`config.mk`:
```
export PLATFORM = ihp-sg13g2
export DESIGN_NAME = i2s_dac_transmit
export DESIGN_NICKNAME = d
export VERILOG_FILES = /design/src/rtl/audio_pkg.sv /design/src/rtl/sync_sample_fifo.sv /design/src/rtl/i2s_dac_transmit.sv
export SDC_FILE = /design/constraint.sdc
export NUM_CORES = 1
export LEC_CHECK = 0
export ABC_AREA = 1
export BUFFER_PORTS_ARGS = -buffer_cell sg13g2_buf_2
export CAP_MARGIN = 20
export CORE_MARGIN = 22
export CORE_UTILIZATION = 41
export DETAILED_ROUTE_END_ITERATION = 10
export GPL_ROUTABILITY_DRIVEN = 0
export GPL_TIMING_DRIVEN = 0
export PLACE_DENSITY = 0.62
export RECOVER_POWER = 25
export SYNTH_ARGS = -nofsm -noshare
export SYNTH_HDL_FRONTEND = slang
export SYNTH_SLANG_ARGS = --single-unit
```
`constraint.sdc`:
```
create_clock -name clk -period 2.2 [get_ports clk]
set_clock_uncertainty 0.15 [all_clocks]
set_input_delay 0.11 -clock clk [delete_from_list [all_inputs] [get_ports clk]]
set_output_delay 0.11 -clock clk [all_outputs]
set_load 0.02 [all_outputs]
```
`src/rtl/audio_pkg.sv`:
```
// Shared audio constants and the sample type for the codec playback/capture paths.
package audio_pkg;
    localparam int AUDIO_W        = 16;
    localparam int I2S_SLOT_BITS  = 32;
    localparam int DAC_BCLK_DIV   = 6;
    localparam int DAC_FIFO_DEPTH = 4;

    typedef logic signed [AUDIO_W-1:0] sample_t;
endpackage

```
`src/rtl/sync_sample_fifo.sv`:
```
// Small single-clock sample FIFO with first-word-fall-through head and registered full/empty.
module sync_sample_fifo #(
    parameter int W     = 16,
    parameter int DEPTH = 4,
    localparam int AW   = (DEPTH > 1) ? $clog2(DEPTH) : 1
) (
    input  logic         clk,
    input  logic         reset,
    input  logic         i_push,
    input  logic         i_pop,
    input  logic [W-1:0] i_data,
    output logic         o_full,
    output logic         o_empty,
    output logic [W-1:0] o_data,
    output logic [AW:0]  o_count
);
    localparam logic [AW:0] FULL_COUNT = (AW + 1)'(DEPTH);

    logic [W-1:0]  r_mem [DEPTH];
    logic [AW-1:0] r_wr_ptr;
    logic [AW-1:0] r_rd_ptr;
    logic [AW:0]   r_count;
    logic [AW:0]   w_count_next;
    logic          r_full;
    logic          r_empty;
    logic          w_do_push;
    logic          w_do_pop;

    // Gating uses the registered flags only, so a pop never frees room for a same-cycle push.
    assign w_do_push = i_push && !r_full;
    assign w_do_pop  = i_pop && !r_empty;

    always_comb begin
        w_count_next = r_count;
        if (w_do_push && !w_do_pop) begin
            w_count_next = r_count + 1'b1;
        end else if (w_do_pop && !w_do_push) begin
            w_count_next = r_count - 1'b1;
        end
    end

    always_ff @(posedge clk) begin
        if (w_do_push) begin
            r_mem[r_wr_ptr] <= i_data;
        end
    end

    always_ff @(posedge clk) begin
        if (reset) begin
            r_wr_ptr <= '0;
            r_rd_ptr <= '0;
            r_count  <= '0;
            r_full   <= 1'b0;
            r_empty  <= 1'b1;
        end else begin
            if (w_do_push) r_wr_ptr <= r_wr_ptr + 1'b1;
            if (w_do_pop)  r_rd_ptr <= r_rd_ptr + 1'b1;
            r_count <= w_count_next;
            r_full  <= (w_count_next == FULL_COUNT);
            r_empty <= (w_count_next == '0);
        end
    end

    assign o_full  = r_full;
    assign o_empty = r_empty;
    assign o_data  = r_mem[r_rd_ptr];
    assign o_count = r_count;
endmodule

```
`src/rtl/i2s_dac_transmit.sv`:
```
// I2S master transmitter: buffers mono samples and plays each one in both slots of a frame.
module i2s_dac_transmit
    import audio_pkg::*;
#(
    parameter int W          = AUDIO_W,
    parameter int BCLK_DIV   = DAC_BCLK_DIV,
    parameter int SLOT_BITS  = I2S_SLOT_BITS,
    parameter int FIFO_DEPTH = DAC_FIFO_DEPTH
) (
    input  logic         clk,
    input  logic         reset,
    input  logic [W-1:0] in_data,
    input  logic         in_valid,
    output logic         in_ready,
    output logic         dac_bclk,
    output logic         dac_lrck,
    output logic         dac_dat,
    output logic         underrun
);
    localparam int DW = $clog2(BCLK_DIV);
    localparam int BW = $clog2(2 * SLOT_BITS);
    localparam int AW = (FIFO_DEPTH > 1) ? $clog2(FIFO_DEPTH) : 1;

    logic [DW-1:0] r_div_cnt;
    logic [BW-1:0] r_bit_cnt;
    logic [W-1:0]  r_sample;
    logic          r_bclk;
    logic          r_lrck;
    logic          r_dat;
    logic          r_underrun;

    logic [DW-1:0] w_div_next;
    logic [BW-1:0] w_bit_next;
    logic [BW-1:0] w_pos;
    logic [W-1:0]  w_sample_next;
    logic [W-1:0]  w_bit_sel;
    logic          w_tick;
    logic          w_frame_end;
    logic          w_lrck_next;
    logic          w_dat_next;
    logic          w_fifo_full;
    logic          w_fifo_empty;
    logic [W-1:0]  w_fifo_head;
    logic [AW:0]   w_fifo_count;

    sync_sample_fifo #(
        .W     (W),
        .DEPTH (FIFO_DEPTH)
    ) u_fifo (
        .clk     (clk),
        .reset   (reset),
        .i_push  (in_valid),
        .i_pop   (w_frame_end),
        .i_data  (in_data),
        .o_full  (w_fifo_full),
        .o_empty (w_fifo_empty),
        .o_data  (w_fifo_head),
        .o_count (w_fifo_count)
    );

    assign in_ready = !w_fifo_full;

    assign w_tick      = (r_div_cnt == DW'(BCLK_DIV - 1));
    assign w_div_next  = w_tick ? '0 : r_div_cnt + 1'b1;
    assign w_frame_end = w_tick && (r_bit_cnt == BW'(2 * SLOT_BITS - 1));
    assign w_bit_next  = (r_bit_cnt == BW'(2 * SLOT_BITS - 1)) ? '0 : r_bit_cnt + 1'b1;
    assign w_lrck_next = (w_bit_next >= BW'(SLOT_BITS));
    assign w_pos       = w_lrck_next ? w_bit_next - BW'(SLOT_BITS) : w_bit_next;

    assign w_sample_next = w_frame_end ? (w_fifo_empty ? '0 : w_fifo_head) : r_sample;

    // Slot position p carries sample bit W-p; position 0 is the I2S delay bit and p > W pads with 0.
    for (genvar gi = 0; gi < W; gi++) begin : g_bit_sel
        assign w_bit_sel[gi] = (w_pos == BW'(W - gi)) && w_sample_next[gi];
    end
    assign w_dat_next = |w_bit_sel;

    always_ff @(posedge clk) begin
        if (reset) begin
            r_div_cnt  <= '0;
            r_bit_cnt  <= '0;
            r_sample   <= '0;
            r_bclk     <= 1'b0;
            r_lrck     <= 1'b0;
            r_dat      <= 1'b0;
            r_underrun <= 1'b0;
        end else begin
            r_div_cnt  <= w_div_next;
            r_bclk     <= (w_div_next >= DW'(BCLK_DIV / 2));
            r_underrun <= w_frame_end && (w_fifo_count == '0);
            // Data and word clock move with the bclk falling edge so the codec sees them stable on the rise.
            if (w_tick) begin
                r_bit_cnt <= w_bit_next;
                r_lrck    <= w_lrck_next;
                r_dat     <= w_dat_next;
                r_sample  <= w_sample_next;
            end
        end
    end

    assign dac_bclk = r_bclk;
    assign dac_lrck = r_lrck;
    assign dac_dat  = r_dat;
    assign underrun = r_underrun;
endmodule

```
==> impl_metrics.json <==
{
  "die_w_um": 191,
  "core_um2": 21100,
  "area_delta_synth_final_pct": 25.3,
  "routed-via-count": 4165,
  "yosys_warnings": 1,
  "dr.pass1.iters": 4,
  "nFillCells": 1206,
  "outcome": "finished with violations",
  "crit_required_ns": 2.23,
  "period_share_pct": 89.6,
  "path_common_cell": "nand2_1",
  "fin_cells": 773,
  "drtIter0Drc": 223,
  "rrSetupSlack_ns": 0.23,
  "start_util_pct": 42.1,
  "rsz0062_at_grt": "no",
  "seq_area_frac_synth_pct": 56.8,
  "wl_um": 17400,
  "clock_latency_ns": 0.30,
  "cts_root_buf": "buf_8",
  "slowest_delay_ns": 0.22,
  "cts_buffers": 17,
  "io_pins": 24,
  "worstSetupEndpointType": "flip-flop",
  "metal3_length_um": 7510,
  "hold_depth": 1,
  "worstSetupStartpointType": "flip-flop",
  "synth.distinct_cells": 24,
  "dp_hpwl_um": 13300,
  "nNetsFinal": 785,
  "cap_viol_max_count": 0,
  "syn_inst": 576,
  "slowest_stage": "buf_1",
  "power.leakage_nw": 679,
  "min-delay-start": "u_fifo.o_count[2]",
  "fp-row-count": 38,
  "fp.dieH_um": 191,
  "hold_path_end": "underrun",
  "violations": "fanout limit",
  "slew_viol_final": 0,
  "grt_pass1_vias": 4267,
  "tap_cells": 0,
  "grt_overflow": 0,
  "power_density_nw_per_um2": 458,
  "wl_per_cell_um": 22.5,
  "min_period_ns": 1.97,
  "syn_area_um2": 8880,
  "final_common_cell": "nand2_1",
  "drive_gt1_share_pct": 7.37,
  "crit_fanout": 8,
  "finalSetupViolCount": 0,
  "rr_worst_depth": 17,
  "portBuffers": 22,
  "final_cell_mix": "nand2_1 (162), dfrbpq_1 (103), tiehi (103)",
  "cts_tree": "done",
  "multiInputGateArea_um2": 3350,
  "worstMarginPinSlew_ns": 0.257,
  "path_cells": "buf_1 -> buf_1 -> inv_1 -> buf_2 -> buf_1 -> nand3_1 -> nand2_1 -> nand3_1 -> nand2_1 -> nand2_1 -> nand2_1 -> nor2_1 -> nor2_1 -> nand2_1 -> nand3_1 -> nand2_1 -> a21oi_1",
  "setup_tns_ns": 0,
  "num_antenna_cells": 0,
  "grt_max_degree": 17,
  "relSlewSlack_pct": 89.7,
  "dieArea_um2": 36500,
  "hold_class": "flip-flop to flip-flop",
  "dp_cells": 729,
  "power_mw": 5.09,
  "clock-sinks": 103,
  "grt_antenna_before_repair": 0,
  "cts-htree-levels": 4,
  "final_core_util_pct": 52.7,
  "drv_fanout": 1,
  "final_hold_viol_count": 0,
  "avgSynthCellArea_um2": 15.4,
  "clock_path_buffers": 2,
  "hold_slack_ns": 0.120,
  "ys_seq_elements": 103,
  "antenna_left": 0,
  "path_clk_slew_ns": 0.03,
  "fmax_ghz": 0.507,
  "critical_path_arrival_ns": 2.00,
  "post-cts-setup-buffers": 0,
  "routed_via_density": 5.39,
  "ir_drop_mv": 12.8,
  "wl_metal4_um": 449,
  "timing.rr.end": "dac_dat",
  "regArea_um2": 5050,
  "wl_metal2_um": 9410,
  "grt_pass1_wl_um": 27600,
  "grt_use_total_pct": 6.65,
  "post-route-drc-count": 0,
  "criticalPathCategory": "flip-flop to flip-flop"
}
## stage by stage
step                setup slack (ns)  area [µm²]
floorplan                      0.681        9620
global route                  0.0200       11100
detailed placement            0.0699       10000
CTS                           0.0719       11100
finish                         0.228       11100
global placement               0.276        9820
## synthesized netlist by cell type
cell / instances / area, µm²
nand2_1: 162 / 1180
dfrbpq_1: 103 / 5050
o21ai_1: 82 / 744
a21oi_1: 51 / 463
inv_1: 41 / 223
buf_1: 27 / 196
nor2_1: 27 / 196
nand3_1: 17 / 154
nor2b_1: 13 / 118
nand2b_1: 9 / 81.6
a22oi_1: 7 / 75.9
nor3_1: 6 / 54.4
buf_2: 5 / 45.4
and2_1: 4 / 36.3
nand2_2: 4 / 43.5
xnor2_1: 4 / 58.1
nand3b_1: 3 / 38.1
nor2_2: 3 / 32.7
nand2b_2: 2 / 29.0
nor2b_2: 2 / 25.4
inv_2: 1 / 7.26
nor4_1: 1 / 10.9
tiehi: 1 / 7.26
xor2_1: 1 / 14.5
## logic make-up (layout without fill, tap and decap cells)
group | count (synthesis) | after routing | share of synthesized area [%]
XOR/XNOR | 5 | 5 | 0.818
AO/OA/AOI/OAI | 140 | 140 | 14.4
buffers and inverters | 74 | 169 | 5.31
AND/OR/NAND/NOR | 253 | 253 | 22.5
other | 1 | 103 | 0.0818
flip-flops | 103 | 103 | 56.8
## worst max-delay path by stage
stage            startpoint      end  slack (ns)  cells after the start
2_1_floorplan  r_div_cnt[0]  dac_dat        0.68                     15
5_1_grt           flip-flop  dac_dat        0.02                     15
3_3_place_gp      flip-flop  dac_dat        0.28                     13
4_1_cts           flip-flop  dac_dat        0.07                     16
6_report          flip-flop  dac_dat        0.23                     17
3_5_place_dp      flip-flop  dac_dat        0.07                     16
## cell type report
cell class                 instances  share of cell area, %
buffer                            32                   2.17
clock buffer                      17                   6.74
clock inverter                     9                  0.440
inverter                          42                   2.07
multi-input combinational        398                   30.2
sequential                       103                   45.4
tie                              103                   6.72
timing repair buffer              69                   6.33
## where the power goes
part,switching (mW),internal [mW]
clock,0.546,1.10
sequential,0.104,2.94
combinational,0.224,0.175
## worst max-delay path, delay by kind of cell (launching register included)
family                 cells  cell delay (ns)
AOI/OAI and AO/OA          1             0.07
buffers and inverters      5             0.77
DFF                        1             0.16
and+or+nand+nor           11             0.71
## repair_timing
action                                  4_1_cts  5_1_grt
endpoints found under the hold margin        69        0
endpoints found under the setup margin        0        1
hold buffers                                 18        0
resized for setup                             0        6
## layer usage
layer	global-route usage, %	vias up	part of all wire (%)
Metal5	0	-	0
Metal4	0.123	0	2.6
Metal3	10.4	71	43
Metal2	16.8	1862	54
Metal1	-	2232	-
## sequential cells by signal, summed over array words and instances, names as in the netlist, 2 cells and up, named ones only
signal	cells
u_fifo.r_mem	64
r_sample	16
r_bit_cnt	6
r_div_cnt	3
u_fifo.o_count	3
u_fifo.r_rd_ptr	2
u_fifo.r_wr_ptr	2
Note: power is estimated with default switching activity, not from simulation.
